This design was run with modified .lib files in place of the original ASAP7 PDK's. Gate delays, capacitances and power were changed (see the excerpt below), so these are not the results of the original ASAP7. The PDK's .lef, .gds and wire RC files are unchanged.

===== src/rtl/atmega_eep_xfer.sv =====
// -----------------------------------------------------------------------------
// atmega_eep_xfer
// Initiator on the ATmega EEPROM external access port. Streams a complete
// EEPROM image in from a byte source (load) or out to a byte sink (dump), and
// holds the CPU off the EEPROM registers while a transfer is in progress.
//
// Parameters
//   EEP_SIZE   bytes per load/dump (2..131072)
//   AUTO_DUMP  1: start a dump on a rising edge of content_modified while idle
//
// Ports
//   clk, rst                   clock, synchronous active-high reset
//   load_start/dump_start      one-cycle start pulses (load wins a tie)
//   abort                      one-cycle pulse, drops any transfer, no done
//   busy, done, byte_cnt       status: in progress, completion pulse, count
//   cpu_hold                   CPU must keep off the EEPROM while high
//   content_modified           modified flag from the EEPROM block
//   s_data/s_valid/s_ready     load stream (sink side)
//   m_data/m_valid/m_ready     dump stream (source side)
//   ext_eep_*                  EEPROM external access port
// -----------------------------------------------------------------------------
module atmega_eep_xfer #(
    parameter int unsigned EEP_SIZE  = 512,
    parameter bit          AUTO_DUMP = 1'b0
) (
    input  logic        clk,
    input  logic        rst,
    input  logic        load_start,
    input  logic        dump_start,
    input  logic        abort,
    output logic        busy,
    output logic        done,
    output logic [16:0] byte_cnt,
    output logic        cpu_hold,
    input  logic        content_modified,
    input  logic [7:0]  s_data,
    input  logic        s_valid,
    output logic        s_ready,
    output logic [7:0]  m_data,
    output logic        m_valid,
    input  logic        m_ready,
    output logic [16:0] ext_eep_addr,
    output logic [7:0]  ext_eep_data_out,
    output logic        ext_eep_data_wr,
    input  logic [7:0]  ext_eep_data_in,
    output logic        ext_eep_data_rd,
    output logic        ext_eep_data_en
);

    localparam int unsigned ADDR_W = 17;
    localparam int unsigned DATA_W = 8;
    // One extra bit so a count equal to 131072 is still representable.
    localparam int unsigned CNT_W  = ADDR_W + 1;
    localparam logic [CNT_W-1:0] SIZE_C = CNT_W'(EEP_SIZE);

    typedef enum logic [2:0] {
        S_IDLE     = 3'd0,
        S_LOAD     = 3'd1,
        S_LOAD_WR  = 3'd2,
        S_DUMP_RD  = 3'd3,
        S_DUMP_CAP = 3'd4,
        S_DUMP_OUT = 3'd5,
        S_FIN      = 3'd6
    } state_e;

    state_e              state_q, state_d;
    logic [CNT_W-1:0]    cnt_q, cnt_d;
    logic [ADDR_W-1:0]   addr_q, addr_d;
    logic [DATA_W-1:0]   dout_q, dout_d;
    logic [DATA_W-1:0]   mdata_q, mdata_d;
    logic                cm_q;
    logic                busy_q, busy_d;
    logic                done_q, done_d;
    logic                s_ready_q, s_ready_d;
    logic                m_valid_q, m_valid_d;
    logic                wr_q, wr_d;
    logic                rd_q, rd_d;
    logic                cm_edge;

    // Rising edge of content_modified; only acted on in IDLE, so edges seen
    // during a transfer are dropped rather than queued.
    assign cm_edge = AUTO_DUMP && content_modified && !cm_q;

    // Next state, counters and datapath.
    always_comb begin
        state_d = state_q;
        cnt_d   = cnt_q;
        addr_d  = addr_q;
        dout_d  = dout_q;
        mdata_d = mdata_q;

        unique case (state_q)
            S_IDLE: begin
                if (load_start) begin
                    state_d = S_LOAD;
                    cnt_d   = '0;
                    addr_d  = '0;
                end else if (dump_start || cm_edge) begin
                    state_d = S_DUMP_RD;
                    cnt_d   = '0;
                    addr_d  = '0;
                end
            end
            S_LOAD: begin
                if (s_valid && s_ready_q) begin
                    dout_d  = s_data;
                    state_d = S_LOAD_WR;
                end
            end
            S_LOAD_WR: begin
                cnt_d   = cnt_q + CNT_W'(1);
                state_d = (cnt_d == SIZE_C) ? S_FIN : S_LOAD;
            end
            S_DUMP_RD: begin
                state_d = S_DUMP_CAP;
            end
            S_DUMP_CAP: begin
                // EEPROM read data is valid the cycle after the read request.
                mdata_d = ext_eep_data_in;
                state_d = S_DUMP_OUT;
            end
            S_DUMP_OUT: begin
                if (m_ready) begin
                    cnt_d   = cnt_q + CNT_W'(1);
                    state_d = (cnt_d == SIZE_C) ? S_FIN : S_DUMP_RD;
                end
            end
            S_FIN: begin
                state_d = S_IDLE;
            end
            default: begin
                state_d = S_IDLE;
            end
        endcase

        // Abort wins over every transition; a write already on the port completes.
        if (abort && (state_q != S_IDLE)) begin
            state_d = S_IDLE;
        end

        // The address follows the count only when a new access is issued, so
        // it never shows EEP_SIZE.
        if ((state_d == S_LOAD_WR) || (state_d == S_DUMP_RD)) begin
            addr_d = cnt_d[ADDR_W-1:0];
        end
    end

    // Output decode from the next state so every port comes straight off a flop.
    always_comb begin
        busy_d    = (state_d != S_IDLE);
        done_d    = (state_d == S_FIN);
        s_ready_d = (state_d == S_LOAD);
        wr_d      = (state_d == S_LOAD_WR);
        rd_d      = (state_d == S_DUMP_RD) || (state_d == S_DUMP_CAP);
        m_valid_d = (state_d == S_DUMP_OUT);
    end

    // State and output registers.
    always_ff @(posedge clk) begin
        if (rst) begin
            state_q   <= S_IDLE;
            cnt_q     <= '0;
            addr_q    <= '0;
            dout_q    <= '0;
            mdata_q   <= '0;
            cm_q      <= 1'b0;
            busy_q    <= 1'b0;
            done_q    <= 1'b0;
            s_ready_q <= 1'b0;
            m_valid_q <= 1'b0;
            wr_q      <= 1'b0;
            rd_q      <= 1'b0;
        end else begin
            state_q   <= state_d;
            cnt_q     <= cnt_d;
            addr_q    <= addr_d;
            dout_q    <= dout_d;
            mdata_q   <= mdata_d;
            cm_q      <= content_modified;
            busy_q    <= busy_d;
            done_q    <= done_d;
            s_ready_q <= s_ready_d;
            m_valid_q <= m_valid_d;
            wr_q      <= wr_d;
            rd_q      <= rd_d;
        end
    end

    assign busy             = busy_q;
    assign cpu_hold         = busy_q;
    assign ext_eep_data_en  = busy_q;
    assign done             = done_q;
    assign byte_cnt         = cnt_q[ADDR_W-1:0];
    assign s_ready          = s_ready_q;
    assign m_data           = mdata_q;
    assign m_valid          = m_valid_q;
    assign ext_eep_addr     = addr_q;
    assign ext_eep_data_out = dout_q;
    assign ext_eep_data_wr  = wr_q;
    assign ext_eep_data_rd  = rd_q;

endmodule


===== config.mk =====
export PLATFORM = asap7
export DESIGN_NAME = atmega_eep_xfer
export DESIGN_NICKNAME = d
export VERILOG_FILES = /design/src/rtl/atmega_eep_xfer.sv
export SDC_FILE = /design/constraint.sdc
export NUM_CORES = 1
export LEC_CHECK = 0
export ABC_AREA = 1
export BUFFER_PORTS_ARGS = -buffer_cell BUFx2_ASAP7_75t_R
export CORE_MARGIN = 0.75
export CORE_UTILIZATION = 25
export CORNER = TC
export DETAILED_ROUTE_END_ITERATION = 7
export PLACE_DENSITY = 0.42
export SKIP_LAST_GASP = 1
export SLEW_MARGIN = 20
export SYNTH_ARGS = -nofsm -noshare
export SYNTH_HDL_FRONTEND = slang
export SYNTH_SLANG_ARGS = --single-unit
export TC_NLDM_LIB_FILES = /design/modified/asap7sc7p5t_AO_RVT_TT_nldm_211120.lib /design/modified/asap7sc7p5t_INVBUF_RVT_TT_nldm_220122.lib /design/modified/asap7sc7p5t_OA_RVT_TT_nldm_211120.lib /design/modified/asap7sc7p5t_SIMPLE_RVT_TT_nldm_211120.lib /design/modified/asap7sc7p5t_SEQ_RVT_TT_nldm_220123.lib

===== constraint.sdc =====
# times in ps, capacitances in fF
create_clock -name clk -period 345 [get_ports clk]
set_input_delay 17.25 -clock clk [delete_from_list [all_inputs] [get_ports clk]]
set_output_delay 17.25 -clock clk [all_outputs]
set_load 0.5 [all_outputs]

===== asap7_excerpts/config.mk =====
# From asap7/config.mk (excerpt)
# The design's config.mk overrides what is set with ?=.
export DONT_USE_CELLS          = *x1p*_ASAP7* *xp*_ASAP7*
export DONT_USE_CELLS          += SDF* ICG*
export IO_PLACER_H             ?= M4
export IO_PLACER_V             ?= M5
export MIN_ROUTING_LAYER       ?= M2
export MIN_CLK_ROUTING_LAYER   ?= M4
export MAX_ROUTING_LAYER       ?= M7

===== asap7_excerpts/tech.lef =====
# From asap7/lef/asap7_tech_1x_201209.lef (excerpt)
LAYER M1
  TYPE ROUTING ;
  DIRECTION VERTICAL ;
  PITCH 0.036 ;
  WIDTH 0.018 ;
END M1
LAYER M2
  TYPE ROUTING ;
  DIRECTION HORIZONTAL ;
  WIDTH 0.018 ;
  PITCH 0.045 0.036 ;
END M2
LAYER M3
  TYPE ROUTING ;
  DIRECTION VERTICAL ;
  PITCH 0.036 ;
  WIDTH 0.018 ;
END M3
LAYER M4
  TYPE ROUTING ;
  DIRECTION HORIZONTAL ;
  PITCH 0.048 ;
  WIDTH 0.024 ;
END M4
LAYER M5
  TYPE ROUTING ;
  DIRECTION VERTICAL ;
  PITCH 0.048 ;
  WIDTH 0.024 ;
END M5
LAYER M6
  TYPE ROUTING ;
  DIRECTION HORIZONTAL ;
  PITCH 0.064 ;
  WIDTH 0.032 ;
END M6
LAYER M7
  TYPE ROUTING ;
  DIRECTION VERTICAL ;
  PITCH 0.064 ;
  WIDTH 0.032 ;
  TYPE ROUTING ;
  DIRECTION VERTICAL ;
END M7
# From asap7/lef/asap7sc7p5t_28_R_1x_220121a.lef (excerpt)
SITE asap7sc7p5t
  CLASS CORE ;
  SIZE 0.054 BY 0.270 ;
END asap7sc7p5t

===== asap7_excerpts/setRC.tcl =====
# From asap7/setRC.tcl (excerpt)
# Resistance in kohm and capacitance in fF, per um of wire. Final timing uses extracted values instead.
set_layer_rc -layer M2 -resistance 4.62311E-02 -capacitance 1.84542E-01
set_layer_rc -layer M3 -resistance 3.63251E-02 -capacitance 1.53955E-01
set_layer_rc -layer M4 -resistance 2.03083E-02 -capacitance 1.89434E-01
set_layer_rc -layer M5 -resistance 1.93005E-02 -capacitance 1.71593E-01
set_layer_rc -layer M6 -resistance 1.18619E-02 -capacitance 1.76146E-01
set_layer_rc -layer M7 -resistance 1.25311E-02 -capacitance 1.47030E-01
set_wire_rc -signal -resistance 3.23151E-02 -capacitance 1.73323E-01
set_wire_rc -clock -resistance 5.13971E-02 -capacitance 1.44549E-01

===== asap7_excerpts/modified/cells.lib =====
/* Modified .lib (not the original ASAP7 values) */
/* An excerpt, not the whole library; the values are the modified ones that the flow read. Cells:
   for some kinds of gate, the type with the most total area after synthesis of run 1. It also
   covers part of the worst setup path after layout of run 1. Some of that path's arcs have their
   delay table, with only the index points near the path's slews and loads. Where several tables fit
   an arc's edges, the slowest sets its delay; tables that set no delay on this path are left out.
   The other tables are samples, cut to their first index points. All files have the units and
   conditions of the first. Other cells, attributes and tables are omitted. */
/* /design/modified/asap7sc7p5t_AO_RVT_TT_nldm_211120.lib (modified) */
library (asap7sc7p5t_AO_RVT_TT_nldm_211120) {
  delay_model : table_lookup;
  capacitive_load_unit (1,ff);
  leakage_power_unit : "1pW";
  time_unit : "1ps";
  voltage_unit : "1V";
  nom_voltage : 0.7;
  lu_table_template (delay_template_7x7_x1) {
    variable_1 : input_net_transition;
    variable_2 : total_output_net_capacitance;
  }
  cell (AO32x1_ASAP7_75t_R) {
    area : 0.11664;
    leakage_power () {
      value : 82.0741;
    }
    pin (Y) {
      direction : output;
      function : "(A1 * A2 * A3) + (B1 * B2)";
      timing () {
        related_pin : "A1";
        timing_sense : positive_unate;
        timing_type : combinational;
        cell_rise (delay_template_7x7_x1) {
          index_1 ("5, 10");
          index_2 ("0.72, 1.44, 2.88");
          values ( \
            "18.3259, 21.3653, 26.6905", \
            "19.3969, 22.4807, 27.804" \
          );
        }
      }
    }
    pin (A1) {
      direction : input;
      capacitance : 0.617951;
      rise_capacitance : 0.613169;
      fall_capacitance : 0.617951;
    }
    pin (A2) {
      direction : input;
      capacitance : 0.512753;
      rise_capacitance : 0.512753;
      fall_capacitance : 0.508214;
    }
    pin (A3) {
      direction : input;
      capacitance : 0.572352;
      rise_capacitance : 0.572352;
      fall_capacitance : 0.567093;
    }
    pin (B1) {
      direction : input;
      capacitance : 0.544953;
      rise_capacitance : 0.544953;
      fall_capacitance : 0.544936;
    }
    pin (B2) {
      direction : input;
      capacitance : 0.493394;
      rise_capacitance : 0.493394;
      fall_capacitance : 0.486433;
    }
  }
}
/* /design/modified/asap7sc7p5t_INVBUF_RVT_TT_nldm_220122.lib (modified) */
library (asap7sc7p5t_INVBUF_RVT_TT_nldm_211120) {
  lu_table_template (delay_template_7x7_x1) {
    variable_1 : input_net_transition;
    variable_2 : total_output_net_capacitance;
  }
  power_lut_template (power_template_7x7_x1) {
    variable_1 : input_transition_time;
    variable_2 : total_output_net_capacitance;
  }
  cell (BUFx2_ASAP7_75t_R) {
    area : 0.0729;
    leakage_power () {
      value : 117.326;
    }
    pin (Y) {
      direction : output;
      function : "A";
    }
    pin (A) {
      direction : input;
      capacitance : 0.721277;
      rise_capacitance : 0.721277;
      fall_capacitance : 0.72121;
    }
  }
  cell (BUFx6f_ASAP7_75t_R) {
    area : 0.1458;
    pin (Y) {
      direction : output;
      function : "A";
      timing () {
        related_pin : "A";
        timing_sense : positive_unate;
        timing_type : combinational;
        cell_fall (delay_template_7x7_x1) {
          index_1 ("10, 20, 40");
          index_2 ("5.76, 11.52, 23.04, 46.08");
          values ( \
            "17.1451, 20.3851, 26.1656, 37.1946", \
            "20.1919, 23.4322, 29.1989, 40.2117", \
            "25.458, 28.8109, 34.6249, 45.6232" \
          );
        }
      }
    }
    pin (A) {
      direction : input;
      capacitance : 1.62387;
      rise_capacitance : 1.62228;
      fall_capacitance : 1.62387;
    }
  }
  cell (INVx1_ASAP7_75t_R) {
    area : 0.04374;
    leakage_power () {
      value : 25.5794;
    }
    pin (Y) {
      direction : output;
      function : "!A";
      timing () {
        related_pin : "A";
        timing_sense : negative_unate;
        timing_type : combinational;
        cell_rise (delay_template_7x7_x1) {
          index_1 ("5, 10");
          index_2 ("0.72, 1.44");
          values ( \
            "3.93708, 5.60951", \
            "4.95864, 6.62106" \
          );
        }
      }
      internal_power () {
        related_pin : "A";
        rise_power (power_template_7x7_x1) {
          index_1 ("5, 10");
          index_2 ("0.72, 1.44, 2.88");
          values ( \
            "0.110634, 0.113529, 0.115484", \
            "0.105776, 0.108507, 0.109343" \
          );
        }
      }
    }
    pin (A) {
      direction : input;
      capacitance : 0.756312;
      rise_capacitance : 0.756312;
      fall_capacitance : 0.755969;
    }
  }
}
/* /design/modified/asap7sc7p5t_OA_RVT_TT_nldm_211120.lib (modified) */
library (asap7sc7p5t_OA_RVT_TT_nldm_211120) {
  lu_table_template (delay_template_7x7_x1) {
    variable_1 : input_net_transition;
    variable_2 : total_output_net_capacitance;
  }
  cell (OAI21x1_ASAP7_75t_R) {
    area : 0.11664;
    leakage_power () {
      value : 124.676;
    }
    pin (Y) {
      direction : output;
      function : "(!A1 * !A2) + (!B)";
      timing () {
        related_pin : "A2";
        timing_sense : negative_unate;
        timing_type : combinational;
        cell_rise (delay_template_7x7_x1) {
          index_1 ("5, 10, 20");
          index_2 ("1.44, 2.88, 5.76");
          values ( \
            "9.48118, 13.5336, 21.5652", \
            "10.4651, 14.5319, 22.5846", \
            "12.3903, 16.4564, 24.5161" \
          );
        }
      }
    }
    pin (A1) {
      direction : input;
      capacitance : 1.31263;
      rise_capacitance : 1.31263;
      fall_capacitance : 1.29452;
    }
    pin (A2) {
      direction : input;
      capacitance : 1.12395;
      rise_capacitance : 1.12395;
      fall_capacitance : 1.12386;
    }
    pin (B) {
      direction : input;
      capacitance : 1.47581;
      rise_capacitance : 1.47329;
      fall_capacitance : 1.47581;
    }
  }
}
/* /design/modified/asap7sc7p5t_SIMPLE_RVT_TT_nldm_211120.lib (modified) */
library (asap7sc7p5t_SIMPLE_RVT_TT_nldm_211120) {
  lu_table_template (delay_template_7x7_x1) {
    variable_1 : input_net_transition;
    variable_2 : total_output_net_capacitance;
  }
  power_lut_template (power_template_7x7_x1) {
    variable_1 : input_transition_time;
    variable_2 : total_output_net_capacitance;
  }
  cell (AND2x2_ASAP7_75t_R) {
    area : 0.08748;
    leakage_power () {
      value : 83.8802;
    }
    pin (Y) {
      direction : output;
      function : "(A * B)";
      timing () {
        related_pin : "A";
        timing_sense : positive_unate;
        timing_type : combinational;
        cell_rise (delay_template_7x7_x1) {
          index_1 ("5, 10");
          index_2 ("1.44, 2.88");
          values ( \
            "18.4443, 21.8454", \
            "19.594, 22.9849" \
          );
        }
      }
    }
    pin (A) {
      direction : input;
      capacitance : 0.45916;
      rise_capacitance : 0.45916;
      fall_capacitance : 0.446598;
    }
    pin (B) {
      direction : input;
      capacitance : 0.500006;
      rise_capacitance : 0.499724;
      fall_capacitance : 0.500006;
    }
  }
  cell (NAND2x1_ASAP7_75t_R) {
    area : 0.08748;
    leakage_power () {
      value : 60.2154;
    }
    pin (Y) {
      direction : output;
      function : "(!A) + (!B)";
      timing () {
        related_pin : "B";
        timing_sense : negative_unate;
        timing_type : combinational;
        cell_rise (delay_template_7x7_x1) {
          index_1 ("20, 40");
          index_2 ("1.44, 2.88");
          values ( \
            "14.0951, 19.0273", \
            "18.9103, 25.1044" \
          );
        }
      }
      internal_power () {
        related_pin : "B";
        rise_power (power_template_7x7_x1) {
          index_1 ("5, 10, 20");
          index_2 ("0.72, 1.44");
          values ( \
            "0.238491, 0.247978", \
            "0.229108, 0.236541", \
            "0.219827, 0.225482" \
          );
        }
      }
    }
    pin (A) {
      direction : input;
      capacitance : 1.16842;
      rise_capacitance : 1.16842;
      fall_capacitance : 1.12569;
    }
    pin (B) {
      direction : input;
      capacitance : 1.16859;
      rise_capacitance : 1.16683;
      fall_capacitance : 1.16859;
    }
  }
  cell (NOR2x1_ASAP7_75t_R) {
    area : 0.08748;
    leakage_power () {
      value : 55.8027;
    }
    pin (Y) {
      direction : output;
      function : "(!A * !B)";
    }
    pin (A) {
      direction : input;
      capacitance : 1.13154;
      rise_capacitance : 1.08903;
      fall_capacitance : 1.13154;
    }
    pin (B) {
      direction : input;
      capacitance : 1.14941;
      rise_capacitance : 1.14941;
      fall_capacitance : 1.14662;
    }
  }
  cell (NOR2x2_ASAP7_75t_R) {
    area : 0.1458;
    pin (Y) {
      direction : output;
      function : "(!A * !B)";
      timing () {
        related_pin : "B";
        timing_sense : negative_unate;
        timing_type : combinational;
        cell_fall (delay_template_7x7_x1) {
          index_1 ("40, 80, 160");
          index_2 ("2.88, 5.76, 11.52");
          values ( \
            "18.1622, 24.2354, 33.6789", \
            "24.0528, 32.4611, 44.9763", \
            "32.2477, 43.6944, 60.9" \
          );
        }
      }
    }
    pin (A) {
      direction : input;
      capacitance : 2.18179;
      rise_capacitance : 2.10478;
      fall_capacitance : 2.18179;
    }
    pin (B) {
      direction : input;
      capacitance : 2.31744;
      rise_capacitance : 2.31744;
      fall_capacitance : 2.30918;
    }
  }
  cell (OR2x2_ASAP7_75t_R) {
    area : 0.08748;
    leakage_power () {
      value : 120.149;
    }
    pin (Y) {
      direction : output;
      function : "(A) + (B)";
    }
    pin (A) {
      direction : input;
      capacitance : 0.516851;
      rise_capacitance : 0.505367;
      fall_capacitance : 0.516851;
    }
    pin (B) {
      direction : input;
      capacitance : 0.531179;
      rise_capacitance : 0.531179;
      fall_capacitance : 0.52995;
    }
  }
  cell (OR4x1_ASAP7_75t_R) {
    area : 0.10206;
    pin (Y) {
      direction : output;
      function : "(A) + (B) + (C) + (D)";
      timing () {
        related_pin : "D";
        timing_sense : positive_unate;
        timing_type : combinational;
        cell_fall (delay_template_7x7_x1) {
          index_1 ("10, 20");
          index_2 ("1.44, 2.88, 5.76, 11.52");
          values ( \
            "29.6374, 34.3219, 42.169, 56.1603", \
            "30.976, 35.66, 43.5021, 57.4958" \
          );
        }
      }
    }
    pin (A) {
      direction : input;
      capacitance : 0.608098;
      rise_capacitance : 0.608098;
      fall_capacitance : 0.604348;
    }
    pin (B) {
      direction : input;
      capacitance : 0.562892;
      rise_capacitance : 0.551895;
      fall_capacitance : 0.562892;
    }
    pin (C) {
      direction : input;
      capacitance : 0.558733;
      rise_capacitance : 0.54777;
      fall_capacitance : 0.558733;
    }
    pin (D) {
      direction : input;
      capacitance : 0.578577;
      rise_capacitance : 0.565888;
      fall_capacitance : 0.578577;
    }
  }
  cell (XOR2x2_ASAP7_75t_R) {
    area : 0.16038;
    leakage_power () {
      value : 148.363;
    }
    pin (Y) {
      direction : output;
      function : "(A * !B) + (!A * B)";
      timing () {
        related_pin : "A";
        timing_sense : negative_unate;
        timing_type : combinational;
        when : "B";
        cell_fall (delay_template_7x7_x1) {
          index_1 ("10, 20, 40, 80");
          index_2 ("1.44, 2.88, 5.76");
          values ( \
            "19.4065, 21.5101, 25.1126", \
            "21.348, 23.4429, 27.0579", \
            "24.1121, 26.2017, 29.8414", \
            "27.8118, 29.9125, 33.5343" \
          );
        }
      }
    }
    pin (A) {
      direction : input;
      capacitance : 1.26155;
      rise_capacitance : 1.14963;
      fall_capacitance : 1.26155;
    }
    pin (B) {
      direction : input;
      capacitance : 1.33168;
      rise_capacitance : 1.33168;
      fall_capacitance : 1.32114;
    }
  }
}
/* /design/modified/asap7sc7p5t_SEQ_RVT_TT_nldm_220123.lib (modified) */
library (asap7sc7p5t_SEQ_RVT_TT_nldm_220123) {
  lu_table_template (delay_template_7x7) {
    variable_1 : input_net_transition;
    variable_2 : total_output_net_capacitance;
  }
  power_lut_template (passive_power_template_7x1) {
    variable_1 : input_transition_time;
  }
  cell (DFFHQNx1_ASAP7_75t_R) {
    area : 0.2916;
    leakage_power () {
      value : 202.169;
    }
    pin (QN) {
      direction : output;
      function : "IQN";
      timing () {
        related_pin : "CLK";
        timing_sense : non_unate;
        timing_type : rising_edge;
        cell_rise (delay_template_7x7) {
          index_1 ("10, 20, 40");
          index_2 ("1.44, 2.88, 5.76");
          values ( \
            "49.2105, 56.5136, 68.7549", \
            "52.2094, 59.5117, 71.754", \
            "57.1802, 64.4877, 76.7261" \
          );
        }
      }
    }
    pin (CLK) {
      direction : input;
      capacitance : 0.650388;
      rise_capacitance : 0.65002;
      fall_capacitance : 0.650388;
      internal_power () {
        when : "(!D * !QN)";
        fall_power (passive_power_template_7x1) {
          index_1 ("5, 10");
          values ( \
            "0.476285, 0.473436" \
          );
        }
      }
    }
    pin (D) {
      direction : input;
      capacitance : 0.765586;
      rise_capacitance : 0.765586;
      fall_capacitance : 0.761317;
    }
    ff (IQN,IQNN) {
      clocked_on : "CLK";
      next_state : "!D";
    }
  }
}

The following results are with the modified .lib, not the original.
# Yosys cells after proc, flatten, opt, wreduce, memory -nomap -nowiden
# Cells that the tools add are included.
[totals]
reg_bits = 60
input_bits = 24
out_inout_bits = 58
elab_cells = 56
[classes]
n_addsub = 1
eq_ne = 14
mux = 16
reduce_logical = 13
[op_table]
columns = ["operator", "n"]
rows = [
  ["$mux W17", 4],
  ["$mux W18", 3],
  ["$pmux W18 S3", 1],
  ["$mux W3", 7],
  ["$add A18 B1 Y18 const B", 1],
  ["$eq A18 B10 Y1 const B", 1],
  ["$pmux W3 S6", 1],
  ["$eq A3 B3 Y1 const B", 5],
  ["$eq A3 B2 Y1 const B", 4],
  ["$reduce_bool A3 Y1", 4],
  ["$eq A3 B1 Y1 const B", 2],
  ["$reduce_and A2 Y1", 2],
  ["$logic_not A3 Y1", 1],
  ["$ne A3 B3 Y1 const B", 1],
  ["$reduce_and A3 Y1", 1],
  ["$logic_and A1 B1 Y1", 2],
  ["$logic_or A1 B1 Y1", 2],
  ["$ne A2 B2 Y1 const B", 1],
  ["$reduce_bool A2 Y1", 1],
]

# Logic depth before layout (Yosys ltp)
# Gate-level depths: netlist of run 1.
[logic_depth]
ltp_word = 10
mapped_depth = 14
mapped_depth_nobuf = 14

# Least setup slack after synthesis of run 1
# Ideal clock, no wire load.
[synth_path]
path_type = "flip-flop to flip-flop"
start = "register cnt_q[5]"
end = "register addr_q[10], in the netlist ext_eep_addr[10]"
setup_time_ps = 18.6
t_arrival_ps = 330.3
required_time_ps = 326.4
slack_ps = -3.9
path_stages_with_launch = 13
path_buffers = 1
period_less_slack_ps = 348.9
cell_sequence = "DFFHQNx1 > NOR2x2 > NAND2x2 > NOR2x1 > NAND2x1 > XOR2x2 > OR4x1 > NOR3x1 > OAI21x1 > OAI21x1 > NAND2x2 > BUFx12f > OAI21x1"
[synth_via]
elab_chain_len = 10
elab_cells_between_ends = 16
cone_classes = "add/sub: 1; eq/ne: 3; mux: 8; reduce/logical: 4"
[synth_rtl]
columns = ["item", "line_no", "text"]
rows = [
  ["from (decl)", "67", "logic [CNT_W-1:0] cnt_q, cnt_d;"],
  ["from (signal assigned)", "175", "cnt_q <= cnt_d;"],
  ["$add A18 B1 Y18 (*)", "111, 124", ""],
  ["$eq A18 B10 Y1", "112, 125", ""],
  ["$mux W3", "125", "state_d = (cnt_d == SIZE_C) ? S_FIN : S_DUMP_RD;"],
  ["$mux W3", "123", "if (m_ready) begin"],
  ["$pmux W3 S6", "92", "unique case (state_q)"],
  ["$mux W3", "137", "if (abort && (state_q != S_IDLE)) begin"],
  ["$eq A3 B2 Y1", "143", "if ((state_d == S_LOAD_WR) || (state_d == S_DUMP_RD)) begin"],
  ["$logic_or A1 B1 Y1", "143", ""],
  ["$reduce_bool A3 Y1 (no source line) or $reduce_bool A2 Y1 (tied branches)", "n/a", ""],
  ["$reduce_and A2 Y1 (no source line)", "n/a", ""],
  ["to (signal assigned)", "176", "addr_q <= addr_d;"],
  ["to (decl)", "68", "logic [ADDR_W-1:0] addr_q, addr_d;"],
]
# Every way passes the cells marked *; elsewhere a longest branch is shown, timed or not. The select of a mux whose other input is x is not followed.
# A chain may end at the register's enable or synchronous reset.

# Worst setup path in the final report of run 1
[layout_path]
start = "register cnt_q[8]"
end = "register addr_q[1], in the netlist ext_eep_addr[1]"
[layout_via]
elab_chain_len = 10
elab_cells_between_ends = 14
cone_classes = "add/sub: 1; eq/ne: 3; mux: 6; reduce/logical: 4"
[layout_rtl]
columns = ["item", "line_no"]
rows = [
  ["$add A18 B1 Y18 (*)", "111, 124"],
  ["$eq A18 B10 Y1 (*)", "112, 125"],
  ["$mux W3", "125"],
  ["$mux W3", "123"],
  ["$pmux W3 S6 (*)", "92"],
  ["$mux W3 (*)", "137"],
  ["$eq A3 B2 Y1", "143"],
  ["$logic_or A1 B1 Y1 (*)", "143"],
  ["$reduce_bool A3 Y1 (no source line) or $reduce_bool A2 Y1 (tied branches)", "n/a"],
  ["$reduce_and A2 Y1 (no source line)", "n/a"],
]
# Every way passes the cells marked *; elsewhere a longest branch is shown, timed or not.

# Cells and area after synthesis of run 1, for the excerpt's cell types
[synth_cells_by_type]
columns = ["cell", "n", "total_area_um2"]
rows = [
  ["DFFHQNx1", 60, 17.496],
  ["NAND2x1", 57, 4.986],
  ["INVx1", 99, 4.330],
  ["OAI21x1", 30, 3.499],
  ["BUFx2", 28, 2.041],
  ["OR2x2", 22, 1.925],
  ["NOR2x1", 20, 1.750],
  ["AO32x1", 13, 1.516],
  ["AND2x2", 16, 1.400],
  ["XOR2x2", 3, 0.481],
  ["NOR2x2", 3, 0.437],
  ["OR4x1", 4, 0.408],
  ["types not in the excerpt (18)", 79, 8.806],
  ["all cells", 434, 49.076],
]

# Slew, load and delay along the final worst setup path of run 1
# Extracted parasitics: loads include the wires, and delays are computed at the effective capacitance, not at the whole load.
[layout_path_start]
path_type = "flip-flop to flip-flop"
launch_clk_at_ps = 56.8
[layout_path_arcs]
columns = ["cell", "arc", "edge_in_out", "input_wire_delay_ps", "in_slew_ps", "load_cap_fF", "cell_delay_ps"]
rows = [
  ["DFFHQNx1", "CLK->QN", "rise->rise", 0.0, 21.2, 5.66, 71.4],
  ["NOR2x2", "B->Y", "rise->fall", 0.4, 56.6, 3.45, 21.9],
  ["NAND2x1", "B->Y", "fall->rise", 0.3, 23.7, 2.17, 17.5],
  ["NOR2x1", "A->Y", "rise->fall", 0.3, 23.3, 2.44, 19.1],
  ["NAND2x2", "B->Y", "fall->rise", 0.2, 22.4, 4.83, 18.1],
  ["XOR2x2", "A->Y", "rise->fall", 0.3, 24.9, 2.73, 23.8],
  ["OR4x1", "D->Y", "fall->fall", 0.2, 11.7, 3.15, 35.1],
  ["NOR3x1", "A->Y", "fall->rise", 0.4, 22.4, 2.78, 20.6],
  ["OAI21x1", "A2->Y", "rise->fall", 0.3, 30.8, 2.07, 12.5],
  ["OAI21x1", "A2->Y", "fall->rise", 0.1, 15.2, 3.79, 17.9],
  ["NAND2x2", "A->Y", "rise->fall", 0.3, 29.6, 6.73, 17.2],
  ["BUFx6f", "A->Y", "fall->fall", 0.6, 23.2, 12.19, 22.8],
  ["OAI21x1", "A1->Y", "fall->rise", 3.8, 21.3, 0.83, 11.3],
]
[layout_path_end]
t_arrival_ps = 373.3
required_time_ps = 391.6
slack_ps = 18.3

The following results are with the modified .lib, not the original.
==> summary.md, run 1 <==
| Metric | Value |
|---|---|
| Status | finished, final reports clean |
| H-tree Lvls | 3 |
| Vias | 3672 |
| Synth Flop Type | DFFHQNx1 |
| Final worst slack | between 15 and 20 ps |
| Synth cell types | 30 |
| Final min period | about 330 ps |
| CTS root buf | BUFx4 |
| Post-synth top cells | INVx1, DFFHQNx1, NAND2x1 |
| Pre-CTS setup slack | about 12 ps |
| Most frequent cell after synthesis | INVx1 |
| Ys Warns | 1 |
| # DRC | 0 |
| Initial Utilization | 25.5% |
| CTS sink cnt | 60 |
| Top cell type's share of synthesized area | 35.7% |
| Worst stage delay on the critical path | 71 ps |
| CP delay by family, top | simple AND/OR/NAND/NOR gates |
| Synth Instances | between 400 and 500 |
| Final #Nets | 571 |
| WL M4 | 61 um |
| DRT Wirelength | 1070 um |
| Post-Place Cells | 602 |
| Worst path most repeated cell | OAI21x1 |
| Maxcap violations | 0 |
| Syn Area/Cell | 0.113 um^2 |
| Register area share after synthesis | around 36% |
| Layout area overhead | 25.2% |
| Clock skew | ~4.4 ps |
| I/O Buffers | 80 |
| CP Launch Type | flop |
| Slew Limit Fails | 0 |
| Seq cells post-synth | 60 |
| Drt wl/cell | 1.64 um |
| Share of layout cells above drive strength 1 | a little over two fifths |
| Final Hold Viols | 0 |
| I/O pin count | 82 |
| FFs w/ async S/R, synth | 0% |
| Skew-Pair Late Insertion Delay | 58 ps |
| CTS tree | done |
| CP Capture Type | flop |
| VDD IR max | 2.03 mV |
| TritonCTS Buffers | 9 |
| Final Wtd Congestion | 0.537 |
| WP data arrival | 373 ps |
| Number of global-route vias before repair | 3701 |
| Setup TNS | 0 ps |
| WP buf/inv | 1 |
| Finish-stage setup viols | 0 |
| CORE AREA | 193 um^2 |
| Wire length on M2 | 487 um |
| Final ANT Viol Nets | 0 |
| Width of the die | between 15 and 20 um |
| M3 Wirelength | approximately 470 um |
| Worst-path fanout max | 8 |
| Synthesized area | 49.1 um^2 |
| CTS clk-pin slew, worst paths | roughly 22 ps |
| Die ar. | 241 um^2 |
| Post-DR vias/cell | 5.61 |
| Peak Freq | 3060 MHz |
| Unrepaired setup endpoints after global routing | no |
| Yosys top cell by area | DFFHQNx1 |
| Worst path cell trace | NOR2x2 -> NAND2x1 -> NOR2x1 -> NAND2x2 -> XOR2x2 -> OR4x1 -> NOR3x1 -> OAI21x1 -> OAI21x1 -> NAND2x2 -> BUFx6f -> OAI21x1 |
| DR iter-0 viols | 66 |
| Longest Clk Path Bufs | 2 |
| Largest net degree at the start of global routing | 38 |
| Tcrit/Tclk final | 94.7% |
| Post-CTS Setup Bufs | 0 |
| Worst slew pin tran | roughly 120 ps |
| Min-delay worst type | primary input to flop |
| Antenna fix cells | 0 |
| Net Count, Synth | 458 |
| Site row count | 51 |
| Crit path max-delay cell type | DFFHQNx1 |
| WS Path Type | flop to flop |
| WP data required | 392 ps |
| Drt first pass iters | 3 |
| P per Cell Area | 7580 nW/um^2 |
| Post-Layout Cell Count | between 600 and 700 |
| HPWL after DPL | 797 um |
| Ranking of synthesized cells by area | DFFHQNx1, NAND2x1, INVx1, OAI21x1, BUFx2 |
| Grt total ovfl | 0 |
| Worst slew margin | 62.2% |
| Leakage | 47.2 nW |
| First-pass GRT wire length | 1730 um |
| Chip Height | between 15 and 20 um |
| Global-route usage over all layers | 5.70% |
-- path summary, 6_finish.rpt --
path / depth (start not counted) / endpoint / startpoint / slack (ps)
setup / recovery: 12 / ext_eep_addr[1]$_SDFFE_PP0P_ / cnt_q[8]$_SDFF_PP0_ / 18
hold / removal: 4 / state_q[2]$_SDFF_PP0_ / rst / 2
setup reg to reg: 12 / ext_eep_addr[1]$_SDFFE_PP0P_ / cnt_q[8]$_SDFF_PP0_ / 18
hold reg to reg: 2 / ext_eep_data_out[3]$_SDFFE_PP0P_ / ext_eep_data_out[3]$_SDFFE_PP0P_ / 54
-- logic make-up (layout without fill, tap and decap cells) --
logic type	after synthesis	in the layout	synth area share (%)
flip-flops	60	60	35.7
buffers and inverters	131	249	13.9
XOR/XNOR	3	3	0.980
AND/OR/NAND/NOR	150	150	28.9
AO/OA/AOI/OAI	90	90	20.6
-- sequential cells by signal, summed over array words and instances (netlist names) --
register	count
busy	1
m_valid	1
cnt_q	18
ext_eep_data_rd	1
state_q	3
ext_eep_data_wr	1
m_data	8
ext_eep_data_out	8
s_ready	1
ext_eep_addr	17
done	1
-- power breakdown --
group          switching [mW]  internal [mW]  total [mW]  leakage, nW
Clock                   0.106         0.0784       0.184         1.41
Sequential            0.00357          0.178       0.182         11.7
Combinational          0.0548         0.0446      0.0994         34.1
Total                   0.164          0.301       0.465         47.2
-- worst min-delay path: stages --
cell and delay (ps):
BUFx2 12, BUFx2 15, BUFx2 18, NOR2x1 12
-- layout by cell type (no fill, tap or decap), types with 7 or more instances in the layout --
cell type	netlist	final
NAND2x1	57	56
AND2x2	16	16
BUFx2	28	117
AO21x1	12	12
OA21x2	18	18
OR3x1	7	7
BUFx3	0	11
AO32x1	13	13
NOR2x1	20	20
BUFx4	0	9
DFFHQNx1	60	57
OR2x2	22	22
OA211x2	8	8
INVx1	99	99
OAI21x1	30	30
-- per-layer routing --
metal | GRT usage, % | part of all wire, % | vias to the layer above
M7 | 0 | 0 | -
M6 | 0 | 0 | 0
M5 | 3.06 | 5.4 | 0
M4 | 1.86 | 5.7 | 67
M3 | 10.0 | 43 | 131
M2 | 13.1 | 45 | 1909
M1 | - | - | 1565
-- per-stage QoR --
stage	power (mW)	hold WS (ps)	utilization (%)	instance area, um^2
5_1_grt	0.483	0.121	31.9	61.4
4_1_cts	0.470	0.587	31.8	61.3
3_3_place_gp	0.281	38.2	29.7	57.1
6_report	0.465	2.43	31.9	61.4
3_5_place_dp	0.281	38.8	29.7	57.1
2_1_floorplan	0.257	15.4	-	49.1
-- layout make-up --
type | count | area [um^2]
inverters | 102 | 4.51
well taps | 102 | 2.97
repair buffers | 131 | 10.0
clock buffers | 12 | 1.22
flip-flops and latches | 60 | 17.5
clock inverters | 4 | 0.335
multi-input cells | 243 | 24.8
fillers | 999 | 131
-- timing repair --
| action | CTS | global route |
|---|---|---|
| endpoints found under the setup margin | 0 | 17 |
| resized for setup | 0 | 4 |
| endpoints found under the hold margin | 21 | 0 |
| hold buffers | 36 | 0 |
No activity file was read; power rests on OpenSTA's default activity.
==> run 2: changes to the inputs <==
--- a/config.mk
+++ b/config.mk
@@ -11,7 +11,7 @@
 export CORE_UTILIZATION = 25
 export CORNER = TC
 export DETAILED_ROUTE_END_ITERATION = 7
-export PLACE_DENSITY = 0.42
+export PLACE_DENSITY = 0.41
 export SKIP_LAST_GASP = 1
 export SLEW_MARGIN = 20
 export SYNTH_ARGS = -nofsm -noshare
==> constraint.sdc (replaced) <==
# times in ps, capacitances in fF
create_clock -name clk -period 340 [get_ports clk]
set_input_delay 17 -clock clk [delete_from_list [all_inputs] [get_ports clk]]
set_output_delay 17 -clock clk [all_outputs]
set_load 0.5 [all_outputs]
The following results are with the modified .lib, not the original.
==> summary.md, run 2 (synthesis gave the netlist of run 1 again) <==
| Metric | Value |
|---|---|
| Worst path cell trace | NOR2x1 -> NAND2x1 -> OR3x1 -> NAND2x1 -> NAND2x1 -> OR4x1 -> NOR3x1 -> OAI21x1 -> OAI21x1 -> NAND2x2 -> BUFx6f -> OAI21x1 |
| Worst hold slack | 7.96 ps (+5.53 ps) |
| Total power | 0.534 mW (+15%) |
| Skew-Pair Late Insertion Delay | 58 ps (about the same) |
| Drt wl/cell | 1.63 um (-0.77%) |
| Site row count | 51 (unchanged) |
| Worst slew pin tran | 154 ps (+33.3 ps) |
| Longest Clk Path Bufs | 2 (unchanged) |
| R2R Path End | ext_eep_addr[10]$_SDFFE_PP0P_ |
| Post-DR vias/cell | 5.67 (+1.0%) |
| Reg2Reg Depth | 12 (unchanged) |
| Post-Layout Cell Count | 656 (+0.31%) |
| Most frequent cells in the layout | BUFx2, INVx1, DFFHQNx1 |
| Reg2reg start | cnt_q[6]$_SDFF_PP0_ |
| Vias | 3720 (+1.3%) |
| Share of layout cells above drive strength 1 | 42.4% (+0.39 points) |
| DRT Wirelength | 1070 um (-0.47%) |
| Width of the die | 15.5 um (unchanged) |
| Worst Hold Launch | ext_eep_data_in[4] |
| Leakage | 48.4 nW (+2.5%) |
| First-pass GRT wire length | 1760 um (+1.7%) |
| CP Capture Type | flop |
| Drt first pass iters | 2 (-1) |
| P per Cell Area | 8580 nW/um^2 (+13%) |
| Max reg flops | 18 (unchanged) |
| I/O Buffers | 80 (unchanged) |
| Slew Limit Fails | 0 (unchanged) |
| Final #Nets | 573 (+0.35%) |
| Global-route usage over all layers | 5.76% (+0.057 points) |
| WS Path Type | flop to flop |
| Largest net degree at the start of global routing | 30 (-21%) |
| Grt total ovfl | 0 (unchanged) |
| # DRC | 0 (unchanged) |
| Top reg by flops | cnt_q |
| Commonest non-fill, non-tap cell in the layout | BUFx2 |
| I/O pin count | 82 (unchanged) |
| Post-Place Cells | 600 (-0.33%) |
| Tcrit/Tclk final | 96.2% (+1.5 points) |
| Worst stage delay on the critical path | 73 ps (+2 ps) |
| WP data required | 386 ps (-6 ps) |
| Layout area overhead | 26.8% |
| Final ANT Viol Nets | 0 (unchanged) |
| Final Hold Viols | 0 (unchanged) |
| Chip Height | 15.5 um (unchanged) |
| Initial Utilization | 25.5% (unchanged) |
| TritonCTS Buffers | 9 (unchanged) |
| H-tree Lvls | 3 (unchanged) |
| FILL cells | 1017 (+1.8%) |
| Finish-stage setup viols | 0 (unchanged) |
| Crit path max-delay cell type | DFFHQNx2 |
| VDD IR max | 2.10 mV (+3.7%) |
| Hold Path Stages | 4 (unchanged) |
| Peak Freq | 3060 MHz (about the same) |
| CTS root buf | BUFx4 |
| CP delay by family, top | simple AND/OR/NAND/NOR gates |
| CORE AREA | 193 um^2 (unchanged) |
| WP data arrival | 373 ps (about the same) |
| Number of global-route vias before repair | 3739 (+1.0%) |
| CTS tree | done |
| WP buf/inv | 1 (unchanged) |
| Clock skew | 4.34 ps (-0.00745 ps) |
| R2R setup slack | 13 ps (-5 ps) |
| Status | finished, final reports clean |
| CTS clk-pin slew, worst paths | 24 ps (+2 ps) |
| Setup TNS | 0 ps (unchanged) |
| Final core occ | 32.3% (+0.42 points) |
| DR iter-0 viols | 22 (-67%) |
| Worst-path fanout max | 9 (+1) |
| Antenna fix cells | 0 (unchanged) |
| Unrepaired setup endpoints after global routing | no |
| Maxcap violations | 0 (unchanged) |
| Worst slew margin | 51.9% (-10 points) |
| Hold Path End | m_data[4]$_SDFFE_PP0P_ |
| Final min period | 327 ps (+0.305 ps) |
| CTS sink cnt | 60 (unchanged) |
| HPWL after DPL | 805 um (+1.0%) |
| Die ar. | 241 um^2 (unchanged) |
| CP Launch Type | flop |
| Min-delay worst type | primary input to flop |
| Final Wtd Congestion | 0.552 (+2.8%) |
-- run 2: cell count changes in the layout (fill, tap and decap cells not counted), sizes merged --
cell  previous run  this run
BUF            143       145
-- run 2: layer usage --
metal / wire [um] / GRT usage, %
M7: 0 / 0
M6: 0 / 0
M5: 58 / 2.94
M4: 60 / 1.78
M3: 483 / 10.6
M2: 466 / 12.9
-- run 2: report_power, final --
part / total [mW] / switching, mW / internal (mW) / leakage [nW]
Sequential: 0.185 / 0.00375 / 0.181 / 11.7
Clock: 0.249 / 0.111 / 0.138 / 2.43
Combinational: 0.100 / 0.0546 / 0.0457 / 34.2
-- run 2: worst max path at each step --
stage	cells past startpoint	start	slack [ps]	to
after floorplan	12	cnt_q[8]$_SDFF_PP0_	0.01	ext_eep_addr[10]$_SDFFE_PP0P_
after global placement	11	cnt_q[12]$_SDFF_PP0_	-0.3	ext_eep_addr[2]$_SDFFE_PP0P_
after detailed placement	11	cnt_q[12]$_SDFF_PP0_	-3	ext_eep_addr[1]$_SDFFE_PP0P_
after CTS	12	cnt_q[12]$_SDFF_PP0_	8	ext_eep_addr[10]$_SDFFE_PP0P_
after global routing	12	cnt_q[4]$_SDFF_PP0_	0.04	ext_eep_addr[9]$_SDFFE_PP0P_
final	12	cnt_q[6]$_SDFF_PP0_	13	ext_eep_addr[10]$_SDFFE_PP0P_
-- run 2: layout make-up --
type                    instances  area (um^2)  area share (%)
multi-input cells             243         24.9            40.0
well taps                     102         2.97            4.78
clock inverters                 4        0.365           0.586
clock buffers                  12         1.87            3.00
repair buffers                133         10.1            16.2
flip-flops and latches         60         17.5            28.2
inverters                     102         4.51            7.24
-- run 2: worst register-to-register path, stage by stage, from the launching register on --
cell      delay (ps)
DFFHQNx2          73
NOR2x1            24
NAND2x1           14
OR3x1             34
NAND2x1           19
NAND2x1            9
OR4x1             33
NOR3x1            24
OAI21x1           13
OAI21x1           20
NAND2x2           14
BUFx6f            21
OAI21x1           16
-- run 2: through the flow --
stage | instance area [um^2] | setup slack, ps
final | 62.2 | 13.0
after global routing | 62.2 | 0.0375
after CTS | 62.1 | 8.31
after detailed placement | 56.9 | -3.19
after global placement | 56.9 | -0.259
after floorplan | 49.2 | 0.0135
-- run 2: what timing repair did --
action | 4_1_cts | 5_1_grt
setup buffers | 2 | 1
hold endpoints to repair | 21 | 0
setup endpoints to repair | 13 | 12
gates resized for setup | 0 | 2
hold buffers | 37 | 0
pin swaps | 1 | 2
gates cloned | 0 | 0
==> run 3: changes to the inputs <==
--- a/config.mk
+++ b/config.mk
@@ -8,10 +8,10 @@
 export ABC_AREA = 1
 export BUFFER_PORTS_ARGS = -buffer_cell BUFx2_ASAP7_75t_R
 export CORE_MARGIN = 0.75
-export CORE_UTILIZATION = 25
+export CORE_UTILIZATION = 56
 export CORNER = TC
 export DETAILED_ROUTE_END_ITERATION = 7
-export PLACE_DENSITY = 0.41
+export PLACE_DENSITY = 0.78
 export SKIP_LAST_GASP = 1
 export SLEW_MARGIN = 20
 export SYNTH_ARGS = -nofsm -noshare
The following results are with the modified .lib, not the original.
==> summary.md, run 3 (synthesis gave the netlist of run 1 again) <==
| Metric | Value |
|---|---|
| Sequential Power Share | 44.1% (+9.5 points) |
| Finish-stage setup viols | 0 (unchanged) |
| Initial Utilization | 57.2% (+32 points) |
| Longest Clk Path Bufs | 2 (unchanged) |
| Worst path most repeated cell | OAI21x1 |
| Post-DR vias/cell | 6.00 (+5.9%) |
| Leakage | 45.9 nW (-5.1%) |
| Setup TNS | 0 ps (unchanged) |
| Grt total ovfl | 0 (unchanged) |
| I/O Buffers | 80 (unchanged) |
| Reported net switching power | 0.151 mW (-11%) |
| Logic pwr share | 23.5% (+4.7 points) |
| Skew-Pair Late Insertion Delay | 59 ps (about the same) |
| Width of the die | 10.9 um (-30%) |
| Sw Share | 36.0% (+4.2 points) |
| I/O pin count | 82 (unchanged) |
| P per Cell Area | 7010 nW/um^2 (-18%) |
| First-pass GRT wire length | 1520 um (-13%) |
| Status | finished, final reports clean |
| Number of global-route vias before repair | 3620 (-3.2%) |
| Final Hold Viols | 0 (unchanged) |
| Maxcap violations | 0 (unchanged) |
| HPWL after DPL | 665 um (-17%) |
| CTS clk-pin slew, worst paths | 32 ps (+8 ps) |
| Tcrit/Tclk final | 96.9% (+0.73 points) |
| Worst slew margin | 57.4% (+5.6 points) |
| Total power | 0.419 mW (-22%) |
| WP data required | 387 ps (about the same) |
| Vias | 3692 (-0.75%) |
| DR iter-0 viols | 52 (+140%) |
| WP data arrival | 377 ps (+4 ps) |
| Post-Place Cells | 561 (-6.5%) |
| Top reg by flops | cnt_q |
| Final min period | 330 ps (+2.48 ps) |
| FILL cells | 492 (-52%) |
| Worst-path fanout max | 7 (-2) |
| Chip Height | 10.9 um (-30%) |
| Peak Freq | 3030 MHz (-0.75%) |
| Commonest non-fill, non-tap cell in the layout | BUFx2 |
| Slew Limit Fails | 0 (unchanged) |
| Global-route usage over all layers | 9.75% (+4.0 points) |
| Final Wtd Congestion | 0.555 (+0.54%) |
| Drt wl/cell | 1.48 um (-8.8%) |
| Storage cell area | 17.6 um^2 (about the same) |
| Post-Layout Cell Count | 615 (-6.3%) |
| Antenna fix cells | 0 (unchanged) |
| Internal | 0.268 mW (-26%) |
| Site row count | 34 (-33%) |
| CTS tree | done |
| Largest net degree at the start of global routing | 28 (-6.7%) |
| CORE AREA | 85.8 um^2 (-55%) |
| Layout area overhead | 21.8% |
| Worst path cell trace | NOR2x2 -> NAND2x1 -> OR2x2 -> OAI21x1 -> NAND2x1 -> NAND2x1 -> OR4x1 -> NOR3x1 -> OAI21x1 -> OAI21x1 -> NAND2x2 -> BUFx6f -> OAI21x1 |
| Share of layout cells above drive strength 1 | 42.0% (-0.37 points) |
| Clock skew | 5.78 ps (+1.44 ps) |
| Final #Nets | 569 (-0.70%) |
| # DRC | 0 (unchanged) |
| TritonCTS Buffers | 9 (unchanged) |
| Crit path max-delay cell type | DFFHQNx1 |
| WS Path Type | flop to flop |
| Placed inst area | 55.4 um^2 (-2.6%) |
| H-tree Lvls | 3 (unchanged) |
| CP Capture Type | flop |
| Final ANT Viol Nets | 0 (unchanged) |
| VDD IR max | 2.97 mV (+41%) |
| CP Launch Type | flop |
| Min-delay worst type | primary input to flop |
| Max reg flops | 18 (unchanged) |
| Most frequent cells in the layout | BUFx2, INVx1, DFFHQNx1 |
| Multi-input gate area | 25.0 um^2 (+0.53%) |
| Design area | 59.8 um^2 (-4.0%) |
| CTS sink cnt | 60 (unchanged) |
| DRT Wirelength | 913 um (-15%) |
| CTS root buf | BUFx2 |
| Die ar. | 118 um^2 (-51%) |
| Clk network pwr share | 32.4% (-14 points) |
| Worst slew pin tran | 136 ps (-17.8 ps) |
| Worst stage delay on the critical path | 67 ps (-6 ps) |
| Drt first pass iters | 4 (+2) |
-- run 3: cell types whose count changed in the layout (fill, tap and decap cells not counted), sizes merged --
| cell | previous run | this run |
|---|---|---|
| BUF | 145 | 139 |
| INV | 106 | 105 |
-- run 3: cell type report --
class / instances / share of cell area [%]
clock buffers: 10 / 1.29
clock inverters: 3 / 0.390
inverters: 102 / 7.54
multi-input cells: 243 / 41.9
flip-flops and latches: 60 / 29.4
well taps: 68 / 3.32
repair buffers: 129 / 16.2
-- run 3: repair_timing --
item,CTS,global route
hold buffers,37,1
gates resized for setup,0,5
setup buffers,0,3
endpoints found under the setup margin,0,17
hold endpoints to repair,21,1
-- run 3: per-layer routing --
metal / GRT usage [%] / wire length (um) / up-vias / part of all wire (%)
M7: 0 / 0 / - / 0
M6: 0 / 3 / 0 / 0.33
M5: 4.46 / 47 / 3 / 5.1
M4: 3.01 / 70 / 65 / 7.7
M3: 20.0 / 446 / 216 / 49
M2: 20.0 / 346 / 1851 / 38
M1: - / - / 1557 / -
-- run 3: final timing paths --
| check | slack (ps) | to | start | cells after the start |
|---|---|---|---|---|
| setup / recovery | 10 | ext_eep_addr[5]$_SDFFE_PP0P_ | cnt_q[10]$_SDFF_PP0_ | 13 |
| hold / removal | 5 | m_data[7]$_SDFFE_PP0P_ | ext_eep_data_in[7] | 4 |
| setup reg to reg | 10 | ext_eep_addr[5]$_SDFFE_PP0P_ | cnt_q[10]$_SDFF_PP0_ | 13 |
| hold reg to reg | 53 | ext_eep_data_out[4]$_SDFFE_PP0P_ | ext_eep_data_out[4]$_SDFFE_PP0P_ | 2 |
-- run 3: power by group through the flow --
stage,Combinational [mW],Sequential [mW],Clock (mW)
3_5_place_dp,0.0832,0.192,0
3_3_place_gp,0.0822,0.192,0
6_report,0.0985,0.185,0.136
5_1_grt,0.103,0.185,0.144
4_1_cts,0.0920,0.185,0.137
2_1_floorplan,0.0681,0.192,0
-- run 3: worst max-delay path, delay by kind of cell, from the launching register on --
kind / cells / cell delay (ps)
and+or+nand+nor: 8 / 169
DFF: 1 / 67
AOI/OAI and AO/OA: 4 / 54
buffers and inverters: 1 / 20
-- run 3: through the flow --
stage	worst slack (ps)	hold slack [ps]	utilization, %
floorplan	0.0135	15.1	-
global placement	10.4	37.1	64.6
detailed placement	6.02	37.6	64.6
CTS	2.77	3.71	68.9
global route	-2.17	0.170	69.7
finish	10.5	5.46	69.7
